$ cat src/rtl/ipu_input_ctrl.sv
// IPU front end: debounces five buttons, moves a cursor over a 3x3 grid and raises
// an ipu_int/int_ack handshake carrying the selected cell. Optional macro: IPU_OCCUPANCY_EN.
module ipu_input_ctrl #(
  parameter int DEBOUNCE_CYCLES = 16
) (
  input  logic       clk,
  input  logic       rst,
  input  logic       btn_up,
  input  logic       btn_down,
  input  logic       btn_left,
  input  logic       btn_right,
  input  logic       btn_sel,
  input  logic       int_ack,
  input  logic       clear_board,
  output logic       ipu_int,
  output logic [3:0] grid_coord,
  output logic [3:0] cursor,
  output logic [8:0] occupied
);

  localparam int CW = (DEBOUNCE_CYCLES > 2) ? $clog2(DEBOUNCE_CYCLES) : 1;
  localparam logic [CW-1:0] CNT_LAST = CW'(DEBOUNCE_CYCLES - 1);

  typedef enum logic [1:0] {
    ST_IDLE = 2'd0,
    ST_REQ  = 2'd1,
    ST_REL  = 2'd2
  } state_t;

  logic [4:0] raw;
  logic [4:0] evt;
  assign raw = {btn_sel, btn_right, btn_left, btn_down, btn_up};

  // One synchronizer, debounce counter and rising-edge event per button.
  for (genvar gi = 0; gi < 5; gi++) begin : g_btn
    logic          sync1_reg;
    logic          sync2_reg;
    logic          deb_reg;
    logic          deb_prev_reg;
    logic          evt_reg;
    logic [CW-1:0] cnt_reg;

    always_ff @(posedge clk) begin
      if (rst) begin
        sync1_reg    <= 1'b0;
        sync2_reg    <= 1'b0;
        deb_reg      <= 1'b0;
        deb_prev_reg <= 1'b0;
        evt_reg      <= 1'b0;
        cnt_reg      <= '0;
      end else begin
        sync1_reg    <= raw[gi];
        sync2_reg    <= sync1_reg;
        deb_prev_reg <= deb_reg;
        evt_reg      <= deb_reg & ~deb_prev_reg;
        if (sync2_reg == deb_reg) begin
          cnt_reg <= '0;
        end else if (cnt_reg == CNT_LAST) begin
          deb_reg <= sync2_reg;
          cnt_reg <= '0;
        end else begin
          cnt_reg <= cnt_reg + 1'b1;
        end
      end
    end

    assign evt[gi] = evt_reg;
  end

  logic       up_evt;
  logic       down_evt;
  logic       left_evt;
  logic       right_evt;
  logic       sel_evt;
  assign up_evt    = evt[0];
  assign down_evt  = evt[1];
  assign left_evt  = evt[2];
  assign right_evt = evt[3];
  assign sel_evt   = evt[4];

  logic [1:0] row_reg;
  logic [1:0] row_next;
  logic [1:0] col_reg;
  logic [1:0] col_next;

  // Opposing moves in the same cycle cancel; edges saturate.
  always_comb begin
    row_next = row_reg;
    col_next = col_reg;
    if (up_evt && !down_evt && row_reg != 2'd0) row_next = row_reg - 2'd1;
    if (down_evt && !up_evt && row_reg != 2'd2) row_next = row_reg + 2'd1;
    if (left_evt && !right_evt && col_reg != 2'd0) col_next = col_reg - 2'd1;
    if (right_evt && !left_evt && col_reg != 2'd2) col_next = col_reg + 2'd1;
  end

  always_ff @(posedge clk) begin
    if (rst) begin
      row_reg <= 2'd1;
      col_reg <= 2'd1;
    end else begin
      row_reg <= row_next;
      col_reg <= col_next;
    end
  end

  assign cursor = ({2'b00, row_reg} * 4'd3) + {2'b00, col_reg};

  state_t     state_reg;
  state_t     state_next;
  logic       ack_reg;
  logic       latch_coord;
  logic       eligible;
  logic [3:0] grid_coord_reg;

  always_comb begin
    state_next  = state_reg;
    latch_coord = 1'b0;
    case (state_reg)
      ST_IDLE: begin
        if (sel_evt && eligible) begin
          latch_coord = 1'b1;
          state_next  = ST_REQ;
        end
      end
      ST_REQ: begin
        if (ack_reg) state_next = ST_REL;
      end
      ST_REL: begin
        if (!ack_reg) state_next = ST_IDLE;
      end
      default: state_next = ST_IDLE;
    endcase
  end

  // int_ack is registered once, so the FSM reacts one edge after it is sampled.
  always_ff @(posedge clk) begin
    if (rst) begin
      state_reg      <= ST_IDLE;
      ack_reg        <= 1'b0;
      grid_coord_reg <= 4'd0;
    end else begin
      state_reg <= state_next;
      ack_reg   <= int_ack;
      if (latch_coord) grid_coord_reg <= cursor;
    end
  end

  assign ipu_int    = (state_reg == ST_REQ);
  assign grid_coord = grid_coord_reg;

`ifdef IPU_OCCUPANCY_EN
  logic [8:0] occ_reg;

  // Cell is marked when the processor acknowledges; clear has priority.
  always_ff @(posedge clk) begin
    if (rst) begin
      occ_reg <= 9'd0;
    end else if (clear_board) begin
      occ_reg <= 9'd0;
    end else if (state_reg == ST_REQ && ack_reg) begin
      occ_reg[grid_coord_reg] <= 1'b1;
    end
  end

  assign occupied = occ_reg;
  assign eligible = ~occ_reg[cursor];
`else
  logic unused_clear;
  assign unused_clear = clear_board;
  assign occupied     = 9'd0;
  assign eligible     = 1'b1;
`endif

endmodule

$ cat config.mk
export PLATFORM = ihp-sg13g2
export DESIGN_NAME = ipu_input_ctrl
export DESIGN_NICKNAME = d
export VERILOG_FILES = /design/src/rtl/ipu_input_ctrl.sv
export SDC_FILE = /design/constraint.sdc
export NUM_CORES = 1
export LEC_CHECK = 0
export BUFFER_PORTS_ARGS = -buffer_cell sg13g2_buf_4
export CAP_MARGIN = 20
export CORE_MARGIN = 24
export CORE_UTILIZATION = 57
export DETAILED_ROUTE_END_ITERATION = 16
export PLACE_DENSITY = 0.82
export SYNTH_ARGS = -nofsm -noshare
export SYNTH_HDL_FRONTEND = slang
export SYNTH_SLANG_ARGS = --single-unit
export TNS_END_PERCENT = 5
$ cat constraint.sdc
create_clock -name clk -period 1 [get_ports clk]
set_input_delay 0.1 -clock clk [delete_from_list [all_inputs] [get_ports clk]]
set_output_delay 0.1 -clock clk [all_outputs]
set_load 0.02 [all_outputs]
== Yosys cells after proc, flatten, opt, wreduce, memory -nomap -nowiden ==
Cells that the tools add are included.
W data, S select, Z words.

* Reduce and logical (&&, ||, !) cells: 28
* Multipliers: 1
* Eq/ne operators: 17
* $add $sub $neg: 10
* Bitwise logic cells: 15
* Muxes and demuxes: 10

{| class="wikitable"
|+ Operators by type and width
! kind !! number
|-
| $add A4 B1 Y4 const B || 5
|-
| $eq A4 B4 Y1 const B || 5
|-
| $reduce_or A3 Y1 || 5
|-
| $mux W2 || 7
|-
| $not A1 Y1 || 10
|-
| $reduce_and A2 Y1 || 5
|-
| $logic_and A1 B1 Y1 || 8
|-
| $ne A2 B2 Y1 const B || 4
|-
| $reduce_bool A2 Y1 || 4
|-
| $pmux W2 S3 || 1
|-
| $and A1 B1 Y1 || 5
|-
| $eq A1 B1 Y1 || 5
|-
| $add A2 B1 Y2 const B || 2
|-
| $add A4 B2 Y4 || 1
|-
| $logic_not A1 Y1 || 4
|-
| $mul A2 B2 Y4 const B || 1
|-
| $sub A2 B1 Y2 const B || 2
|-
| $reduce_and A3 Y1 || 1
|-
| $eq A2 B1 Y1 const B || 1
|-
| $eq A2 B2 Y1 const B || 1
|-
| $logic_not A2 Y1 || 1
|-
| $mux W1 || 2
|-
| $ne A2 B1 Y1 const B || 1
|}

* Input port bits: 9
* Register bits after elaboration: 56
* Word-level logic and storage cells: 116

== Logic depth before layout (Yosys ltp) ==
Gate-level depths: netlist of the first run.

* Depth after elaboration: 5
* Gate-level depth with buffers: 5

== Worst setup path before layout of the first run ==
OpenSTA, ideal clock, no wires.

* Kind: register -> register
* Start point: register row_reg[0]
* End point: register grid_coord_reg[1] (netlist: grid_coord[1])
* Slack: 0.164 ns
* Arrival time: 0.712 ns
* Stages on the path, launching flop included: 6
* Buffers on the path: 1
* Required time: 0.876 ns
* Cell sequence: dfrbpq_1 buf_8 nor2b_1 xnor2_1 nand2b_2 a21oi_2

* Cells in the longest elaborated chain, start to end: 2

{| class="wikitable"
|+ RTL lines
! element !! RTL line !! source
|-
| start, declared || 81 || <nowiki>logic [1:0] row_reg;</nowiki>
|-
| start signal, assigned || 101 || <nowiki>row_reg <= row_next;</nowiki>
|-
| $mul A2 B2 Y4 || 106 || <nowiki>assign cursor = ({2'b00, row_reg} * 4'd3) + {2'b00, col_reg};</nowiki>
|-
| $add A4 B2 Y4 || 106 ||
|-
| named net cursor[1] || 17 || <nowiki>output logic [3:0] cursor,</nowiki>
|-
| end signal, assigned || 144 || <nowiki>if (latch_coord) grid_coord_reg <= cursor;</nowiki>
|-
| end, declared || 113 || <nowiki>logic [3:0] grid_coord_reg;</nowiki>
|}

The timed path passes the listed nets, and every way through them passes these cells.
A chain may end at the register's enable or synchronous reset.

== Worst setup path in the final report of the first run ==
* Start point: register col_reg[1]
* End point: output cursor[2]

* Cells in the longest elaborated chain, start to end: 1

{| class="wikitable"
|+ RTL lines
! element !! RTL line !! source
|-
| start, declared || 83 || <nowiki>logic [1:0] col_reg;</nowiki>
|-
| start signal, assigned || 102 || <nowiki>col_reg <= col_next;</nowiki>
|-
| $add A4 B2 Y4 || 106 ||
|-
| end, declared || 17 ||
|}

No other way between the ends.

==> metrics, run 1 <==
Detail Placement HPWL=approximately 4100 um; clock-pin transition on the worst setup and hold timing paths=about 0.050 ns; Avg Inst Size Synth=~20 um^2; fin util=72.43%; power per cell area=between 700 and 800 nW/um^2; Setup violations, final=0; RePlAce Congestion=0.4703; 1st-iter DRT viols=76; Initial Util=60.31%; Final Hold Vio Count=0; fin nets=320; Final Worst Setup Slack=0.05631 ns; grt total ovfl=0; vias per cell=~4.7; Logic pwr share=under 10%; IO buf count=16; CP Class=flop to output port; Data required, critical path=approximately 0.90 ns; CTS tree=done; WL/cell=17.44 um; worst slack, placed=between 0.2 and 0.25 ns; Post-synth top cells=dfrbpq_1, nor2b_1, nor2_1; Die X=between 100 and 150 um; DIE AREA=between 15000 and 20000 um^2; Inserted Diodes=0; status=completed; max-fanout violation count=0; max-cap violations=0; share of layout cells above drive strength 1=12.62%; first-pass GRT wire length=just under 9000 um; switching share of power=about an eighth; largest net degree at the start of global routing=9; post-synth cell types=27; CP max FO=7; vias in the first global route=~1500; Final Skew=0.003760 ns; clock group share of total power=a little under 20%; Synth warnings=1; worst-margin pin slew=around 0.16 ns; max-slew violations=0; FILL cells=approximately 340; Core ar.=7265 um^2; max reg flops=20; Syn Std Cell Area=between 4000 and 5000 um^2; Area Growth Syn to Fin=20.08%; final wirelength=5390 um; row cnt=22; TritonCTS buffer count=9; chip height=approximately 140 um; first-pass iteration count of the detailed router=5; clk root buf=buf_4; Tcrit/Tclk final=a little over nine tenths; crit path time final=around 0.94 ns; Max clock buf depth=2; via count=1462; # Taps=0; ANT nets after route=0; H-tree Lvls=3; Critical Path AT=~0.84 ns; Rel. slew slack=between 90% and 100%; ys flop type=dfrbpq_1; Worst VDD drop=9.134 mV; worst min path class=input port to flop; register share of total power=77.8%; later-pin clock latency in the skew report=between 0.2 and 0.25 ns; top-count cell post-synth=dfrbpq_1; # DRC=0; GRT Total Usage=4.354%; Seq/Total Area, Yosys=between 60% and 70%; initial antenna violation count=0; #FFs+latches synth=56; Internal Power=between 3000 and 4000 uW; CTS sink count=56; Synth top area share=a little over three fifths; dominant cells by area after synthesis=dfrbpq_1, nor2b_1, xor2_1, nor2_1, xnor2_1; type of origin of the critical path=flop; Max Fclk=~1100 MHz; element type at the critical path end=output port; RSZ-0062 raised after global routing=true; cell count after synthesis=approximately 220; Switch Pwr=roughly 500 uW; Min Hold Slack=around 0.028 ns; Top-Level Pins=27; leak pwr=around 0.15 uW; Yosys top cell by area=dfrbpq_1
[worst max-delay path, cell delays in order (launching register included)]
cell and delay [ns]:
dfrbpq_2 0.23, nand2b_1 0.13, nor2b_2 0.11, nor2_2 0.07, buf_8 0.09
[stage by stage]
step	std cells	total power [uW]	setup TNS [ns]	instance area (um^2)
after floorplan	282	3159	0	4839
after global placement	292	3173	0	4979
after detailed placement	292	3176	0	4979
after CTS	302	3925	0	5120
after global routing	309	4034	-0.008213	5262
final	309	3909	0	5262
[routing by layer]
metal | track usage (%) | wire (um) | part of all wire, %
Metal5 | 0 | 0 | 0
Metal4 | 0 | 25 | 0.46
Metal2 | 11.58 | 3209 | 60
Metal3 | 6.440 | 2155 | 40
[cell type report]
type	count	area [um^2]	share of cell area, %
Sequential cell	56	2749	52.24
Timing Repair Buffer	33	422.8	8.034
Multi-Input combinational cell	143	1466	27.86
Tie cell	65	471.7	8.966
Clock buffer	9	130.6	2.483
Inverter	3	21.77	0.4138
[layout by cell type (no fill, tap or decap), drive strengths merged, types with 3 or more instances in the layout]
cell / synthesis / layout
nor2: 26 / 26
buf: 15 / 36
tielo: 1 / 9
mux2: 5 / 5
nor2b: 34 / 34
o21ai: 7 / 7
nand2b: 8 / 8
inv: 3 / 3
dlygate4sd3: 0 / 6
nand4: 5 / 5
nand3: 7 / 7
nand2: 9 / 9
nor3: 4 / 4
a21oi: 10 / 10
xor2: 16 / 16
xnor2: 9 / 9
dfrbpq: 56 / 56
tiehi: 1 / 56
[path summary, 6_finish.rpt]
check | slack (ns) | startpoint | cells past startpoint | end
hold reg to reg | 0.23 | g_btn[2].deb_prev_reg$_SDFF_PP0_ | 1 | g_btn[2].evt_reg$_SDFF_PP0_
setup / recovery | 0.06 | col_reg[1]$_SDFFE_PP0P_ | 4 | cursor[2]
setup reg to reg | 0.19 | col_reg[1]$_SDFFE_PP0P_ | 4 | grid_coord[2]$_SDFFE_PP0P_
hold / removal | 0.03 | btn_up | 2 | g_btn[0].sync1_reg$_SDFF_PP0_
[power by group through the flow]
stage	Combinational (uW)	Sequential [uW]	Clock, uW
2_1_floorplan	78.1	3080	0
3_3_place_gp	90.4	3080	0
3_5_place_dp	91.9	3080	0
4_1_cts	92.1	3040	793
5_1_grt	127	3040	870
6_report	112	3040	754
[cell families (layout without fill, tap and decap cells)]
group,count (synthesis),in the layout,synth area share [%]
other,2,65,0.3313
AOI/OAI and AO/OA,17,17,3.644
muxes,5,5,2.070
DFF,56,56,62.61
buffers and inverters,18,45,3.975
and+or+nand+nor,96,96,19.09
xor gates and xnor gates,25,25,8.282
[repair_timing]
item                                   CTS  global route
endpoints found under the hold margin    0             7
setup buffers                            1             1
setup endpoints to repair                2             3
resized for setup                        2            10
pin swaps                                1             2
hold buffers                             0             6
No activity file was read; power rests on OpenSTA's default activity.
==> run 2, diff against run 1 <==
- CORE_MARGIN: 24 -> unset
- SLEW_MARGIN: unset -> 20
==> run 2 against run 1 <==
Compared with the run above:
- sequential share of layout area fell by 0.056 points
- maximum frequency is 0.87% lower
- final area up 0.17%
- flip-flop and latch count unchanged
- via count shrank 2.1%
- largest power group unchanged
- critical path depth stayed put
- highest routed layer unchanged
- utilization grew 0.12 points
==> metrics, run 2 (synthesis gave the netlist of run 1 again) <==
status=completed; Max clock buf depth=2; H-tree Lvls=3; worst-margin pin slew=about 0.18 ns; max-cap violations=0; via count=1431; max-slew violations=0; final wirelength=between 5000 and 6000 um; Setup violations, final=0; power per cell area=approximately 740 nW/um^2; crit path launch=col_reg[1]$_SDFFE_PP0P_; Rel. slew slack=between 90% and 100%; worst r2r path cells=4; clock-pin transition on the worst setup and hold timing paths=~0.05 ns; Data required, critical path=0.90 ns; most frequent cells in the layout=tiehi, dfrbpq_1, nor2b_1, buf_4, nor2_1; share of layout cells above drive strength 1=roughly 13%; type of origin of the critical path=flop; initial antenna violation count=0; CTS tree=done; # Taps=0; IO buf count=16; WL/cell=17.46 um; max reg flops=20; TritonCTS buffer count=9; Core ar.=7265 um^2; later-pin clock latency in the skew report=around 0.23 ns; first-pass GRT wire length=about 8500 um; Metal2 Usage GRT=around 14%; Tcrit/Tclk final=between 90% and 100%; row cnt=22; leak pwr=around 0.15 uW; CP peak stage delay=between 0.2 and 0.25 ns; Final Skew=0.001868 ns; crit path time final=roughly 0.95 ns; GR Util Metal3=under 10%; Worst VDD drop=approximately 4.0 mV; Initial Util=60.31%; R2R setup slack=0.19 ns; GRT Total Usage=5.045%; Worst path depth=4; GR Util Metal4=0%; vias in the first global route=around 1500; RePlAce Congestion=around 0.47; Inserted Diodes=0; Detail Placement HPWL=between 3000 and 4000 um; delay-heaviest family, CP=simple AND/OR/NAND/NOR gates; element type at the critical path end=output port; Min Hold Slack=0.01652 ns; ANT nets after route=0; max-fanout violation count=0; GR peak layer=Metal2; worst min path class=input port to flop; CP endpoint=cursor[2]; 1st-iter DRT viols=50; CP max FO=5; Final Hold Vio Count=0; Top-Level Pins=27; Area Growth Syn to Fin=20.29%; r2r endpoint=grid_coord[2]$_SDFFE_PP0P_; Buf+Inv Stages, Crit Path=1; grt total ovfl=0; first-pass iteration count of the detailed router=4; cells along the critical path=nand2b_1 > nor2b_2 > nor2_2 > buf_4; CP max-delay cell=dfrbpq_2; Critical Path AT=approximately 0.85 ns; chip height=122.7 um; reg2reg start=col_reg[1]$_SDFFE_PP0P_; Die X=122.7 um; CP Class=flop to output port; fin nets=approximately 320; # DRC=0; vias per cell=4.616; Max Fclk=about 1100 MHz; largest net degree at the start of global routing=9; clk root buf=buf_4; most common cell after layout, fill and taps aside=tiehi; TNS Setup=0 ns; DIE AREA=15050 um^2; CTS sink count=56
run 2: changes by cell type in the layout (fill, tap and decap cells not counted):
cell | before | now
inv_4 | 1 | 0
dfrbpq_2 | 3 | 4
buf_1 | 9 | 11
inv_2 | 0 | 1
dfrbpq_1 | 53 | 52
buf_4 | 24 | 25
buf_2 | 2 | 0
run 2: worst reg2reg max path: cells and delay by family, from the launching register on:
family / cells / stage delay [ns]
AO/OA/AOI/OAI: 1 / 0.07
flip-flops: 1 / 0.22
AND/OR/NAND/NOR: 3 / 0.40
run 2: layout make-up:
class	count	area, um^2
Sequential cell	56	2751
Timing Repair Buffer	34	433.6
Clock buffer	9	130.6
Inverter	3	18.14
Tie cell	65	471.7
Fill cell	312	1994
Multi-Input combinational cell	143	1466
run 2: worst min path at each step:
stage                                           from                            end  slack [ns]  cells past startpoint
floorplan                                    int_ack             ack_reg$_SDFF_PP0_        0.19                      1
CTS                                        btn_right  g_btn[3].sync1_reg$_SDFF_PP0_       0.006                      2
global placement    g_btn[1].deb_prev_reg$_SDFF_PP0_            down_evt$_SDFF_PP0_        0.22                      1
detailed placement  g_btn[4].deb_prev_reg$_SDFF_PP0_    g_btn[4].evt_reg$_SDFF_PP0_        0.22                      1
finish                                           rst  g_btn[2].deb_reg$_SDFFE_PP0P_        0.02                      2
global route                                     rst  g_btn[2].deb_reg$_SDFFE_PP0P_       0.005                      2
run 2: stage by stage:
stage	utilization, %	cell area [um^2]	std cells	setup WS, ns	total power (uW)
5_1_grt	72.55	5271	310	-0.01990	4019
3_3_place_gp	68.53	4979	292	0.2135	3173
2_1_floorplan	-	4839	282	0.1638	3159
3_5_place_dp	68.53	4979	292	0.1962	3176
6_report	72.55	5271	310	0.04801	3912
4_1_cts	70.58	5127	303	0.0004139	3919
run 2: report_power, final:
group	switching (uW)	total, uW	internal (uW)
combinational	64.9	113	47.7
clock	425	757	332
sequential	9.10	3040	3030
run 2: metal layers:
layer   wire length (um)  vias up
Metal5                 0        -
Metal3              1972        7
Metal4                28        0
Metal2              3411      560
Metal1                 -      864
run 2: repair_timing:
| item | CTS | global route |
|---|---|---|
| resized for setup | 2 | 9 |
| pin swaps | 0 | 2 |
| hold buffers | 0 | 6 |
| setup buffers | 2 | 1 |
| endpoints found under the hold margin | 0 | 6 |
| cloned | 0 | 0 |
| endpoints found under the setup margin | 2 | 2 |
==> run 3, diff against run 2 <==
- ABC_AREA: unset -> 1
==> run 3 against run 2 <==
Compared with the run above:
- the flow now finishes with violations (negative setup slack)
- combinational power is 6% higher
- sequential share of layout area is 0.93 points lower
- register-to-register slack worse by 0.20 ns
- clock-buffer cell count stayed put
- flip-flop and latch count did not move
- worst hold slack gained 0.22 ns
- via count grew 13%
- global-route usage increased by 0.41 points
==> metrics, run 3 <==
power per cell area=730.5 nW/um^2; vias per cell=between 4 and 5; PnR Total Power=3918 uW; Top-Level Pins=27; Synth warnings=1; failing checks=negative setup slack; Initial Util=around three fifths; post-synth cell types=25; Setup violations, final=3; IO buf count=16; Final Skew=~0.0032 ns; Worst VDD drop=around 7.4 mV; most frequent cells in the layout=tiehi, dfrbpq_1, nor2_1, buf_4, inv_1; largest family of logic cells by synthesized area=simple AND/OR/NAND/NOR gates; # DRC=0; final wirelength=5529 um; register share of total power=between 70 and 80%; clock group share of total power=between 10% and 20%; max-fanout violation count=0; first-pass GRT wire length=slightly above 9000 um; compound-cell area share of the yosys netlist=6.432%; clock-pin transition on the worst setup and hold timing paths=~0.050 ns; DIE AREA=between 15000 and 20000 um^2; TritonCTS buffer count=9; Core ar.=approximately 7200 um^2; cell count after synthesis=approximately 250; RePlAce Congestion=between 0.5 and 0.6; R2R setup slack=-0.01 ns; worst-margin pin slew=approximately 0.2 ns; later-pin clock latency in the skew report=~0.23 ns; CTS tree=done; clk root buf=buf_4; Post-synth top cells=dfrbpq_1, nor2_1, inv_1; 1st-iter DRT viols=76; worst min path class=flop to flop; crit path time final=roughly 1.0 ns; WL/cell=about 16 um; dominant cells by area after synthesis=dfrbpq_1, nor2_1, o21ai_1, nor3_1, a21oi_1; Seq/Total Area, Yosys=between 60% and 70%; fin nets=356; post-synthesis mux area share=0%; #FFs+latches synth=56; most common cell after layout, fill and taps aside=tiehi; Internal Power=~3400 uW; Max Fclk=~970 MHz; CP peak stage delay=approximately 0.24 ns; Inserted Diodes=0; Max clock buf depth=2; ANT nets after route=0; post-synthesis xor/xnor area fraction=approximately 2.3%; type of origin of the critical path=flop; Die X=roughly 120 um; H-tree Lvls=3; # Taps=0; Rel. slew slack=between 90% and 100%; Data required, critical path=around 0.90 ns; Yosys top cell by area=dfrbpq_1; initial antenna violation count=0; CP dominant cell by count=nand2_2; Tcrit/Tclk final=103.5%; grt total ovfl=0; Synth top area share=62.74%; CP max-delay cell=dfrbpq_2; switching share of power=between 10% and 20%; row cnt=22; Detail Placement HPWL=~4100 um; GRT Total Usage=5.456%; first-pass iteration count of the detailed router=4; Area Growth Syn to Fin=22.66%; largest net degree at the start of global routing=9; Avg Inst Size Synth=around 18 um^2; via count=1619; CTS sink count=56; RSZ-0062 raised after global routing=true; Final Hold Vio Count=0; Switch Pwr=approximately 500 uW; max-cap violations=0; share of layout cells above drive strength 1=17.10%; max-slew violations=0; top-count cell post-synth=dfrbpq_1; ys flop type=dfrbpq_1; vias in the first global route=~1600; leak pwr=about 0.15 uW; status=finished with violations; Syn Std Cell Area=about 4400 um^2; Logic pwr share=between 3 and 4%; CP Class=flop to output port; chip height=122.6 um; max reg flops=20; element type at the critical path end=output port; FILL cells=~300; cells along the critical path=inv_4 > nand2_2 > nand2_2 > nand2_2 > nand3_1 > nand2_2 > inv_2 > buf_8; Final Worst Setup Slack=-0.03459 ns; simple-gate area share of the yosys netlist=between 20% and 30%; fin util=approximately three quarters; Critical Path AT=approximately 0.93 ns; CP max FO=6
## run 3: timing repair
item,in CTS,in global routing
hold buffers,3,4
setup buffers,11,2
endpoints found under the hold margin,3,4
resized for setup,6,3
pin swaps,1,3
setup endpoints to repair,3,5
## run 3: final timing paths
check,startpoint,endpoint,cells past startpoint
hold / removal,g_btn[0].deb_prev_reg$_SDFF_PP0_,g_btn[0].evt_reg$_SDFF_PP0_,1
hold reg to reg,g_btn[0].deb_prev_reg$_SDFF_PP0_,g_btn[0].evt_reg$_SDFF_PP0_,1
setup reg to reg,row_reg[0]$_SDFFE_PP1P_,grid_coord[1]$_SDFFE_PP0P_,11
setup / recovery,row_reg[0]$_SDFFE_PP1P_,cursor[1],8
## run 3: power by group through the flow
stage | clock, uW | combinational (uW) | sequential, uW
6_report | 758 | 120 | 3040
5_1_grt | 859 | 134 | 3040
4_1_cts | 788 | 104 | 3040
3_5_place_dp | 0 | 96.5 | 3080
3_3_place_gp | 0 | 94.8 | 3080
2_1_floorplan | 0 | 77.0 | 3080
## run 3: cell families (layout without fill, tap and decap cells)
group | Yosys count | in the layout
AND/OR/NAND/NOR | 108 | 108
flip-flops | 56 | 56
buffers and inverters | 42 | 78
AO/OA/AOI/OAI | 31 | 31
XOR/XNOR | 7 | 7
other | 2 | 65
## run 3: critical path: cells and delay by family, from the launching register on
kind                   cells  cell delay (ns)
buffers and inverters      3             0.15
DFF                        1             0.24
and+or+nand+nor            5             0.32
## run 3: metrics by stage
stage          cell area (um^2)  setup WS (ns)  cells  hold WS, ns  setup TNS, ns
4_1_cts                    5274       -0.05754    340    0.0005275        -0.1698
3_5_place_dp               4995         0.1170    317       0.2258              0
3_3_place_gp               4995         0.1372    317       0.2270              0
2_1_floorplan              4830         0.2036    309       0.1901              0
5_1_grt                    5363        -0.1186    345       0.2541        -0.3257
6_report                   5363       -0.03459    345       0.2392       -0.07504
## run 3: layout make-up
class                      count  area, um^2  area share (%)
clock buffer                   9       130.6           2.436
inverter                      28       170.6           3.180
multi-input combinational    146        1328           24.76
sequential                    56        2749           51.25
tie                           65       471.7           8.796
timing repair buffer          41       513.5           9.574
## run 3: layer usage
layer	share of wire, %	wire, um	up-vias	GRT usage, %
Metal1	-	-	952	-
Metal2	62	3406	643	15.36
Metal3	36	1971	21	7.490
Metal4	2.4	131	3	0
Metal5	0.36	20	-	0
